## config.mk

```make
export PLATFORM = asap7
export DESIGN_NAME = alu_operand_sequencer
export DESIGN_NICKNAME = d
export VERILOG_FILES = /design/src/rtl/alu_operand_sequencer.sv
export SDC_FILE = /design/constraint.sdc
export NUM_CORES = 1
export LEC_CHECK = 0
export BUFFER_PORTS_ARGS = -buffer_cell BUFx3_ASAP7_75t_R
export CAP_MARGIN = 20
export CELL_PAD_IN_SITES_DETAIL_PLACEMENT = 1
export CELL_PAD_IN_SITES_GLOBAL_PLACEMENT = 1
export CORE_MARGIN = 2
export CORE_UTILIZATION = 32
export CORNER = WC
export DETAILED_ROUTE_END_ITERATION = 16
export PLACE_DENSITY_LB_ADDON = 0.1
export SLEW_MARGIN = 20
export SYNTH_ARGS = -nofsm -noshare
export SYNTH_HDL_FRONTEND = slang
export SYNTH_SLANG_ARGS = --single-unit
```

## constraint.sdc

```tcl
# times in ps, capacitances in fF
create_clock -name clk -period 940 [get_ports clk]
set_clock_uncertainty 5 [all_clocks]
set_input_delay 141 -clock clk [delete_from_list [all_inputs] [get_ports clk]]
set_output_delay 141 -clock clk [all_outputs]
set_load 0.5 [all_outputs]
```

## src/rtl/alu_operand_sequencer.sv

```systemverilog
// alu_operand_sequencer: collects A, B and opcode bytes and drives the combinational ALU's one-hot OpDec for a fixed settle window
// Ports: clk, reset_n (async, active low); start, abort control; data_in/data_valid/data_ready byte handshake;
// A, B registered operands; OpDec one-hot opcode (0 = no op); busy, done pulse, sticky op_err, op_count completions.
module alu_operand_sequencer #(
  parameter int DATA_W      = 8,
  parameter int OPDEC_W     = 16,
  parameter int NUM_OPS     = 9,
  parameter int HOLD_CYCLES = 4
) (
  input  logic               clk,
  input  logic               reset_n,
  input  logic               start,
  input  logic               abort,
  input  logic [DATA_W-1:0]  data_in,
  input  logic               data_valid,
  output logic               data_ready,
  output logic [DATA_W-1:0]  A,
  output logic [DATA_W-1:0]  B,
  output logic [OPDEC_W-1:0] OpDec,
  output logic               busy,
  output logic               done,
  output logic               op_err,
  output logic [7:0]         op_count
);
  localparam int CW = HOLD_CYCLES > 1 ? $clog2(HOLD_CYCLES) : 1;
  typedef enum logic [2:0] {IDLE, GET_A, GET_B, GET_OP, DRIVE} state_t;
  state_t state, state_nx;
  logic [CW-1:0] cnt;
  logic [3:0] op;
  logic xfer, legal, last, fin;
  // abort blocks capture of a byte arriving in the same cycle
  assign xfer  = data_valid && data_ready && !abort;
  assign op    = data_in[3:0];
  assign legal = 32'(op) < NUM_OPS;
  assign last  = state == DRIVE && cnt == CW'(HOLD_CYCLES - 1);
  assign fin   = last && !abort;
  always_comb begin
    state_nx = state;
    if (abort) state_nx = IDLE;
    else
      case (state)
        IDLE:    state_nx = start ? GET_A : IDLE;
        GET_A:   state_nx = xfer ? GET_B : GET_A;
        GET_B:   state_nx = xfer ? GET_OP : GET_B;
        GET_OP:  state_nx = xfer ? (legal ? DRIVE : IDLE) : GET_OP;
        DRIVE:   state_nx = last ? IDLE : DRIVE;
        default: state_nx = IDLE;
      endcase
  end
  always_ff @(posedge clk or negedge reset_n)
    if (!reset_n) state <= IDLE;
    else state <= state_nx;
  // outputs are registered from the next state so they line up with it
  always_ff @(posedge clk or negedge reset_n)
    if (!reset_n) begin
      A          <= '0;
      B          <= '0;
      OpDec      <= '0;
      op_count   <= '0;
      data_ready <= 1'b0;
      busy       <= 1'b0;
      done       <= 1'b0;
      op_err     <= 1'b0;
      cnt        <= '0;
    end else begin
      data_ready <= state_nx inside {GET_A, GET_B, GET_OP};
      busy       <= state_nx != IDLE;
      done       <= fin;
      cnt        <= state == DRIVE ? cnt + CW'(1) : '0;
      if (fin) op_count <= op_count + 8'd1;
      if (xfer && state == GET_A) A <= data_in;
      if (xfer && state == GET_B) B <= data_in;
      if (abort) OpDec <= '0;
      else if (state == IDLE && start) begin
        OpDec  <= '0;
        op_err <= 1'b0;
      end else if (xfer && state == GET_OP) begin
        if (legal) OpDec <= OPDEC_W'(1) << op;
        else op_err <= 1'b1;
      end
    end
endmodule

```

==> run_results.csv, run 1 <==
group,metric,value,unit
clocking,clock_latency,82,ps
critical_path,r2r_slack,477,ps
floorplanning,rows,36,
cells_and_area,area_growth,27.73,%
place,globalplace.congestion,0.5386,
global_routing,grt_start_max_net_pins,50,
timing,finalSetupViolCount,0,
outcome,status,"finished clean",
cells_and_area,fin_area,42.11,um^2
job,drv_cap,0,
floorplanning,dieArea,200.2,um^2
logic_synthesis,netlist-cell-type-count,24,
global_routing,gr-usage-all-layers,0.04220,
cells_and_area,drive_gt1_frac,0.2769,
floorplanning,start_util,0.3377,
route,m4_length,51,um
logic_synthesis,synth_area,32.97,um^2
cells_and_area,num_antenna_cells,0,
timing,final-hold-violation-count,0,
critical_path,worstRegToRegCells,5,
clocking,cts-root-buf,"BUFx2",
cells_and_area,nNetsFinal,338,
global_routing,grt_pass1_vias,2176,
logic_synthesis,yosys_warnings,1,
critical_path,rr_startpoint,"state[1]$_DFF_PN0_",
clocking,ctsResizeCount,0,
route,first_pass_iters,4,
floorplanning,core_area,97.63,um^2
route,drt_first_iter_violations,52,
critical_path,worst_ep_arrival_time,512,ps
clocking,cts_max_level,2,
timing,min_period,462.6,ps
cells_and_area,fin_util,0.4313,
route,m2_length,273,um
global_routing,overflow,0,
clocking,cts_buffers,5,
route,drc,0,
timing,rsz0062_at_grt,"false",
place,dpl.cell_count,390,
timing,relSlewSlack,0.2998,
clocking,clkTransAtPathRegs,64,ps
timing,max_freq,2.162,GHz
critical_path,cpPeakStageDelay,142,ps
logic_synthesis,synth-seq-cells,49,
power_and_ir_drop,ir_worst_vdd,0.0007586,V
logic_synthesis,syn-mean-instance-area,0.1492,um^2
logic_synthesis,synth_top_area_share,0.5635,
floorplanning,io_pins,57,
logic_synthesis,synthArstFlopShare,1.000,
critical_path,cp-start-kind,"register",
timing,setup_tns,0,ps
critical_path,crit_path_end_kind,"register",
place,post_dp_cell_area,41.47,um^2
cells_and_area,fill_cells,656,
logic_synthesis,synth-seq-area-share,0.5635,
logic_synthesis,ys.flop_type,"DFFASRHQNx1",
route,drtAntennaViolNets,0,
critical_path,r2r_end,"OpDec[2]$_DFFE_PN0P_",
route,routed_wirelength,673,um
critical_path,crit_type,"register to register",
timing,drv_slew,0,
logic_synthesis,post-synth-top-count-cell,"INVx1",
floorplanning,fp.dieH,14.15,um
critical_path,slowest_stage,"DFFASRHQNx1",
route,m3_length,307,um
timing,period_share,0.4921,
clocking,postCtsHoldBufs,0,
worst_hold_path,hold_class,"input port to register",
global_routing,grt_pass1_wl,1.087,mm
critical_path,crit_start,"state[1]$_DFF_PN0_",
clocking,numClockSinks,49,
logic_synthesis,synth.area.top_cells,"DFFASRHQNx1, INVx1, NOR2x1",
floorplanning,die_w,14.15,um
cells_and_area,fin_cells,397,
power_and_ir_drop,p_leak,0.4112,uW
critical_path,path_max_fanout,14,
timing,max_slew.worst_pin.slew,224.1,ps
critical_path,worstPathRequired,989,ps
power_and_ir_drop,power.density,2134,nW/um^2
clocking,cts_tree,"built",
logic_synthesis,synth_top_area_cell,"DFFASRHQNx1",
logic_synthesis,synth_common_cells,"INVx1, DFFASRHQNx1, NOR2x1",
route,via_count,2158,
logic_synthesis,syn_inst,221,
critical_path,worstPathCellList,"AND4x1 -> NOR2x1 -> OA31x2 -> OR5x1 -> OAI21x1",
place,numPortBuffers,56,
route,drt-wirelength-per-cell,1.695,um
critical_path,endpoint,"OpDec[2]$_DFFE_PN0P_",
clocking,postCtsSetupBuffers,0,
route,viasPerCell,5.436,
place,place_hpwl,520.2,um
clocking,clockBufferDepth,2,
layout make-up:
class,instances,area (um^2),area share
clock inverter,1,0.07290,0.001731
multi-input combinational,110,11.39,0.2704
clock buffer,6,0.5686,0.01350
timing repair buffer,56,4.899,0.1163
sequential,49,18.57,0.4411
inverter,54,2.362,0.05609
tie,49,2.143,0.05090
tap,72,2.100,0.04986
metal layers:
layer / GRT usage / share of wire
M6: 0 / 0
M2: 0.08876 / 0.41
M7: 0 / 0
M4: 0.01974 / 0.076
M5: 0.01571 / 0.061
M3: 0.08281 / 0.46
registers in the layout (all words and copies together), names as in the netlist:
| register | cells |
|---|---|
| A | 8 |
| B | 8 |
| OpDec | 16 |
| busy | 1 |
| cnt | 2 |
| data_ready | 1 |
| done | 1 |
| op_count | 8 |
| op_err | 1 |
| state | 3 |
per-stage QoR:
stage,hold WS [ps],setup WS (ps),power (uW)
after floorplan,74.03,486.4,57.58
after global placement,77.06,458.4,68.51
after detailed placement,77.86,456.6,68.65
after CTS,54.20,474.1,91.80
after global routing,50.34,464.9,94.56
final,58.07,477.4,89.88
placed cells by master (no fill, tap or decap), drive strengths merged, types with 9 or more instances in the layout:
cell and instances:
AND2 10, AO21 16, BUF 62, DFFASRHQN 49, INV 55, NOR2 18, OAI21 9, OR3 13
TIEHI 49
cells by family after synthesis:
kind of cell    share of synthesized area
simple gates                       0.2021
buf+inv                           0.08978
flops                              0.5635
compound gates                     0.1084
xor+xnor                          0.03494
other cells                      0.001327
worst min-delay path by stage:
stage                               startpoint                   end  slack (ps)  depth (start not counted)
after global placement    OpDec[7]$_DFFE_PN0P_  OpDec[7]$_DFFE_PN0P_          77                          1
final                                    abort    state[2]$_DFF_PN0_          58                          2
after global routing                     abort    state[2]$_DFF_PN0_          50                          2
after CTS                                abort    state[2]$_DFF_PN0_          54                          2
after floorplan           OpDec[4]$_DFFE_PN0P_  OpDec[4]$_DFFE_PN0P_          74                          1
after detailed placement  OpDec[1]$_DFFE_PN0P_  OpDec[1]$_DFFE_PN0P_          78                          1
power by group:
part	internal, uW	total, uW	switching (uW)
sequential	40.9	44.5	3.47
combinational	12.4	22.4	9.73
clock	8.20	23.0	14.8
total	61.5	89.9	28.0
critical path, delay by kind of cell, from the launching register on:
family | cells | cell delay [ps]
simple gates | 3 | 195
flops | 1 | 142
compound gates | 2 | 91
(Power assumes the default switching activity.)
==> run 2, diff against run 1 <==
--- a/config.mk
+++ b/config.mk
@@ -5,6 +5,7 @@
 export SDC_FILE = /design/constraint.sdc
 export NUM_CORES = 1
 export LEC_CHECK = 0
+export ABC_AREA = 1
 export BUFFER_PORTS_ARGS = -buffer_cell BUFx3_ASAP7_75t_R
 export CAP_MARGIN = 20
 export CELL_PAD_IN_SITES_DETAIL_PLACEMENT = 1
==> constraint.sdc (replaced) <==
# times in ps, capacitances in fF
create_clock -name clk -period 460 [get_ports clk]
set_clock_uncertainty 5 [all_clocks]
set_input_delay 69 -clock clk [delete_from_list [all_inputs] [get_ports clk]]
set_output_delay 69 -clock clk [all_outputs]
set_load 0.5 [all_outputs]
==> run 2 against run 1 <==
  * Register-to-register slack lost 440 ps
  * Setup slack lost 440 ps
  * Utilization grew 0.37 points
  * Global-route usage grew 0.17 points
  * Largest cell class unchanged
  * Largest power group unchanged
  * Highest routed layer unchanged
==> run_results.csv, run 2 <==
group,metric,value,unit
global_routing,overflow,0,
route,first_pass_iters,2,
clocking,cts-root-buf,"BUFx2",
timing,rsz0062_at_grt,"false",
timing,period_share,0.9228,
logic_synthesis,syn-mean-instance-area,0.1449,um^2
critical_path,worstPathRequired,512,ps
logic_synthesis,synth-seq-cells,49,
route,drc,0,
power_and_ir_drop,p_total,168.5,uW
power_and_ir_drop,intPower,112.4,uW
power_and_ir_drop,p_sw,55.54,uW
critical_path,worstRegToRegCells,6,
clocking,ctsResizeCount,0,
power_and_ir_drop,clockPowerShare,0.301,
cells_and_area,fill_cells,716,
timing,final-hold-violation-count,0,
timing,drv_slew,0,
logic_synthesis,yosys_warnings,1,
cells_and_area,drive_gt1_frac,0.3091,
clocking,clock_latency,88,ps
cells_and_area,num_antenna_cells,0,
floorplanning,start_util,0.3293,
critical_path,crit_type,"register to register",
floorplanning,die_w,14.49,um
worst_hold_path,hold_path_depth,3,
global_routing,grt_pass1_wl,1.195,mm
route,via_count,2390,
power_and_ir_drop,power.density,3623,nW/um^2
clocking,cts_max_level,2,
cells_and_area,multiInputGateArea,13.34,um^2
logic_synthesis,synth_top_area_cell,"DFFASRHQNx1",
cells_and_area,mostFrequentLayoutCells,"BUFx3, INVx1, DFFASRHQNx1, TIEHIx1, NOR2x1",
logic_synthesis,ys.flop_type,"DFFASRHQNx1",
critical_path,rr_startpoint,"state[0]$_DFF_PN0_",
floorplanning,io_pins,57,
cells_and_area,nNetsFinal,384,
route,viasPerCell,5.335,
power_and_ir_drop,ir_worst_vdd,0.001229,V
clocking,cts_buffers,5,
power_and_ir_drop,p_leak,0.5190,uW
clocking,cts_tree,"built",
place,place_hpwl,582.7,um
critical_path,crit_path_end_kind,"register",
power_and_ir_drop,p_sw_frac,0.3296,
floorplanning,fp.dieH,14.49,um
floorplanning,dieArea,209.9,um^2
timing,finalSetupViolCount,0,
cells_and_area,area_growth,32.09,%
critical_path,path_max_fanout,6,
logic_synthesis,synth_common_cells,"INVx1, DFFASRHQNx1, NOR2x1",
route,drtAntennaViolNets,0,
logic_synthesis,synth_area,35.21,um^2
timing,min_period,424.5,ps
route,routed_wirelength,743,um
timing,max_freq,2.356,GHz
cells_and_area,largest_reg_flops,16,
timing,max_slew.worst_pin.slew,123.3,ps
cells_and_area,register_area,18.57,um^2
route,drt_first_iter_violations,47,
clocking,postCtsHoldBufs,9,
worst_hold_path,hold_class,"input port to register",
global_routing,gr-usage-all-layers,0.04393,
place,numPortBuffers,56,
cells_and_area,top_register,"OpDec",
power_and_ir_drop,seqPwrFrac,0.468,
job,drv_cap,0,
worst_hold_path,hp-start,"data_in[7]",
timing,setup_tns,0,ps
logic_synthesis,synth.area.top_cells,"DFFASRHQNx1, NOR2x1, INVx1",
logic_synthesis,post-synth-top-count-cell,"INVx1",
power_and_ir_drop,power.share.combinational,0.231,
floorplanning,rows,38,
worst_hold_path,hold-path-endpoint,"B[7]$_DFFE_PN0P_",
outcome,status,"finished clean",
logic_synthesis,synth_top_area_share,0.5275,
global_routing,grt_pass1_vias,2337,
critical_path,r2r_slack,36,ps
clocking,clockBufferDepth,2,
logic_synthesis,netlist-cell-type-count,24,
critical_path,cp-start-kind,"register",
global_routing,grt_start_max_net_pins,50,
clocking,postCtsSetupBuffers,0,
critical_path,r2r_end,"OpDec[5]$_DFFE_PN0P_",
clocking,clkTransAtPathRegs,72,ps
logic_synthesis,synth-seq-area-share,0.5275,
floorplanning,core_area,106.9,um^2
route,drt-wirelength-per-cell,1.658,um
critical_path,worst_ep_arrival_time,477,ps
clocking,numClockSinks,49,
place,globalplace.congestion,0.5148,
logic_synthesis,syn_inst,243,
logic_synthesis,synthArstFlopShare,1.000,
cells_and_area,mostFrequentLayoutCell,"BUFx3",
timing,relSlewSlack,0.6146,
==> run 2: logic make-up after synthesis <==
logic type / share of synthesized area
AO/OA/AOI/OAI: 0.1101
XOR/XNOR: 0.02277
buffers and inverters: 0.09234
flip-flops: 0.5275
other: 0.001242
AND/OR/NAND/NOR: 0.2460
==> run 2: worst max-delay path: stages, from the launching register on <==
cell and delay [ps]:
DFFASRHQNx1 148, NOR3x1 58, NAND2x2 28, OAI21x1 50, BUFx2 64, NAND2x1 24
OAI21x1 14
==> run 2: final cells by class <==
type / instances / area share
sequential: 49 / 0.3994
clock buffer: 6 / 0.01223
tie: 49 / 0.04608
multi-input combinational: 130 / 0.2868
clock inverter: 2 / 0.003135
inverter: 57 / 0.05517
timing repair buffer: 79 / 0.1495
tap: 76 / 0.04765
==> run 2: metrics by stage <==
stage                     hold slack [ps]  setup WS [ps]  cells  utilization  instance area [um^2]
after floorplan                     35.75          70.22    291            -                 37.31
after global placement              77.76          60.54    426       0.4160                 44.48
after detailed placement            77.94          49.47    426       0.4160                 44.48
after CTS                           3.835          35.90    443       0.4288                 45.85
after global routing                9.315          20.67    448       0.4350                 46.51
final                               16.84          35.52    448       0.4350                 46.51
==> run 2: layer usage <==
| layer | vias up | routed length, um | track usage |
|---|---|---|---|
| M1 | 932 | - | - |
| M2 | 1308 | 283 | 0.09002 |
| M3 | 105 | 368 | 0.09072 |
| M4 | 45 | 56 | 0.01718 |
| M5 | 0 | 35 | 0.01605 |
| M6 | 0 | 0 | 0 |
| M7 | - | 0 | 0 |
==> run 2: how the worst max path moves through the flow <==
stage	startpoint	end	slack, ps	depth (start not counted)
after global routing	state[0]$_DFF_PN0_	OpDec[5]$_DFFE_PN0P_	21	6
after floorplan	state[2]$_DFF_PN0_	OpDec[3]$_DFFE_PN0P_	70	7
final	state[0]$_DFF_PN0_	OpDec[5]$_DFFE_PN0P_	36	6
after global placement	state[1]$_DFF_PN0_	OpDec[4]$_DFFE_PN0P_	61	6
after CTS	state[0]$_DFF_PN0_	OpDec[5]$_DFFE_PN0P_	36	6
after detailed placement	state[0]$_DFF_PN0_	OpDec[5]$_DFFE_PN0P_	49	6
==> run 2: power groups by stage <==
| stage | registers, uW | clock network [uW] | logic (uW) |
|---|---|---|---|
| detailed placement | 81.4 | 0 | 37.3 |
| global route | 79.4 | 55.1 | 42.0 |
| finish | 78.9 | 50.7 | 38.9 |
| floorplan | 80.6 | 0 | 20.9 |
| CTS | 79.1 | 52.1 | 38.5 |
| global placement | 81.2 | 0 | 37.3 |
==> run 3, diff against run 2 <==
--- a/config.mk
+++ b/config.mk
@@ -10,6 +10,7 @@
 export CAP_MARGIN = 20
 export CELL_PAD_IN_SITES_DETAIL_PLACEMENT = 1
 export CELL_PAD_IN_SITES_GLOBAL_PLACEMENT = 1
+export CORE_ASPECT_RATIO = 1.75
 export CORE_MARGIN = 2
 export CORE_UTILIZATION = 32
 export CORNER = WC
==> run 3 against run 2 <==
  * Flip-flop and latch count did not move
  * Setup slack improved by 16 ps
  * Largest power group unchanged
  * Design area shrank 1.8%
  * Largest cell class unchanged
  * Highest routed layer unchanged
  * Clock power rose by 5.9%
  * Critical path depth stayed put
==> run_results.csv, run 3 (same netlist as run 2, synthesis figures left out) <==
group,metric,value,unit
place,numPortBuffers,56,
timing,whs,4.455,ps
worst_hold_path,hold_path_depth,2,
critical_path,path_max_fanout,23,
worst_hold_path,hold-path-endpoint,"B[7]$_DFFE_PN0P_",
place,globalplace.congestion,0.5343,
power_and_ir_drop,p_leak,0.4940,uW
critical_path,r2r_end,"OpDec[8]$_DFFE_PN0P_",
clocking,cts-root-buf,"BUFx4",
power_and_ir_drop,power.density,3700,nW/um^2
timing,min_period,408.8,ps
power_and_ir_drop,p_sw_frac,0.3086,
cells_and_area,top_register,"OpDec",
clocking,cts_tree,"built",
power_and_ir_drop,seqPwrFrac,0.468,
floorplanning,rows,50,
route,drc,0,
worst_hold_path,hold_class,"input port to register",
critical_path,r2r_slack,51,ps
clocking,ctsResizeCount,0,
floorplanning,io_pins,57,
cells_and_area,num_antenna_cells,0,
route,drtAntennaViolNets,0,
critical_path,crit_type,"register to register",
critical_path,cp-start-kind,"register",
critical_path,worstRegToRegCells,6,
critical_path,critPathBufInv,2,
clocking,numClockSinks,49,
cells_and_area,area_growth,29.73,%
clocking,cts_buffers,5,
outcome,status,"finished clean",
cells_and_area,fin_area,45.68,um^2
job,drv_cap,0,
critical_path,rr_startpoint,"state[2]$_DFF_PN0_",
critical_path,crit_path_end_kind,"register",
timing,max_freq,2.446,GHz
cells_and_area,mostFrequentLayoutCells,"BUFx3, INVx1, DFFASRHQNx1, TIEHIx1, NOR2x1",
power_and_ir_drop,power.share.combinational,0.215,
place,post_dp_cell_area,44.70,um^2
global_routing,grt_start_max_net_pins,50,
route,viasPerCell,5.020,
critical_path,critical-path-top-delay-family,"flip-flops",
clocking,postCtsHoldBufs,0,
cells_and_area,largest_reg_flops,16,
critical_path,cpPeakStageDelay,128,ps
clocking,clock_latency,82,ps
critical_path,crit_start,"state[2]$_DFF_PN0_",
critical_path,worstPathCellList,"INVx1 -> NOR3x1 -> NAND2x2 -> OAI21x1 -> BUFx5 -> OAI22x1",
clocking,clkTransAtPathRegs,41,ps
place,place_hpwl,596.9,um
timing,rsz0062_at_grt,"false",
route,routed_wirelength,723,um
floorplanning,die_w,11.93,um
power_and_ir_drop,p_sw,52.16,uW
global_routing,gr-usage-all-layers,0.04292,
critical_path,worst_ep_arrival_time,455,ps
floorplanning,dieArea,213.2,um^2
clocking,postCtsSetupBuffers,0,
cells_and_area,drive_gt1_frac,0.2740,
timing,finalSetupViolCount,0,
power_and_ir_drop,ir_worst_vdd,0.001372,V
route,via_count,2279,
floorplanning,core_area,105.7,um^2
timing,max_slew.worst_pin.slew,222.5,ps
route,drt-wirelength-per-cell,1.593,um
route,drt_first_iter_violations,34,
power_and_ir_drop,intPower,116.3,uW
clocking,cts_max_level,2,
global_routing,grt_pass1_vias,2326,
route,first_pass_iters,2,
cells_and_area,mostFrequentLayoutCell,"BUFx3",
timing,relSlewSlack,0.3048,
clocking,clockBufferDepth,2,
timing,drv_slew,0,
worst_hold_path,hp-start,"data_in[7]",
power_and_ir_drop,clockPowerShare,0.318,
critical_path,slowest_stage,"DFFASRHQNx1",
critical_path,worstPathRequired,506,ps
timing,final-hold-violation-count,0,
floorplanning,fp.dieH,17.88,um
cells_and_area,nNetsFinal,366,
floorplanning,start_util,0.3331,
timing,period_share,0.8887,
timing,setup_tns,0,ps
global_routing,grt_pass1_wl,1.163,mm
global_routing,overflow,0,
[run 3: changes by cell type in the layout (fill, tap and decap cells not counted)]
| cell | before | now |
|---|---|---|
| BUFx5 | 0 | 1 |
| BUFx3 | 57 | 56 |
| BUFx6f | 1 | 0 |
| BUFx12 | 1 | 0 |
| BUFx10 | 2 | 0 |
| BUFx8 | 0 | 1 |
| BUFx2 | 24 | 5 |
| BUFx4 | 0 | 5 |
| INVx3 | 2 | 1 |
[run 3: how the worst max path moves through the flow]
stage	end	slack, ps	cells past startpoint
4_1_cts	OpDec[8]$_DFFE_PN0P_	50	6
3_3_place_gp	op_count[5]$_DFFE_PN0P_	60	5
3_5_place_dp	OpDec[8]$_DFFE_PN0P_	54	6
6_report	OpDec[8]$_DFFE_PN0P_	51	6
2_1_floorplan	OpDec[3]$_DFFE_PN0P_	70	7
5_1_grt	OpDec[8]$_DFFE_PN0P_	34	6
[run 3: area by class of cell]
type                            count  area [um^2]
Clock buffer                        7       0.7582
Clock inverter                      1      0.07290
Fill cell                         706        60.03
Inverter                           57        2.566
Multi-Input combinational cell    130        13.34
Sequential cell                    49        18.57
Tap cell                          100        2.916
Tie cell                           49        2.143
Timing Repair Buffer               61        5.307
[run 3: stage by stage]
| step | std cells | worst slack, ps | total power [uW] | utilization |
|---|---|---|---|---|
| final | 454 | 51.19 | 169.0 | 0.4321 |
| after global routing | 454 | 33.71 | 176.4 | 0.4321 |
| after CTS | 452 | 50.02 | 171.6 | 0.4308 |
| after detailed placement | 444 | 53.65 | 118.1 | 0.4229 |
| after global placement | 444 | 59.86 | 117.8 | 0.4229 |
| after floorplan | 291 | 70.22 | 101.5 | - |
[run 3: power groups by stage]
stage	clock network (uW)	logic (uW)	registers (uW)
floorplan	0	20.9	80.6
global placement	0	36.5	81.3
global route	57.9	39.2	79.3
finish	53.7	36.3	79.1
CTS	55.6	36.9	79.1
detailed placement	0	36.7	81.4
[run 3: per-layer routing]
layer  part of all wire  routed length (um)  GRT usage
M4                0.084                  61    0.02068
M5                0.051                  37    0.01846
M2                 0.30                 219    0.07001
M6                    0                   0          0
M7                    0                   0          0
M3                 0.56                 404    0.09801
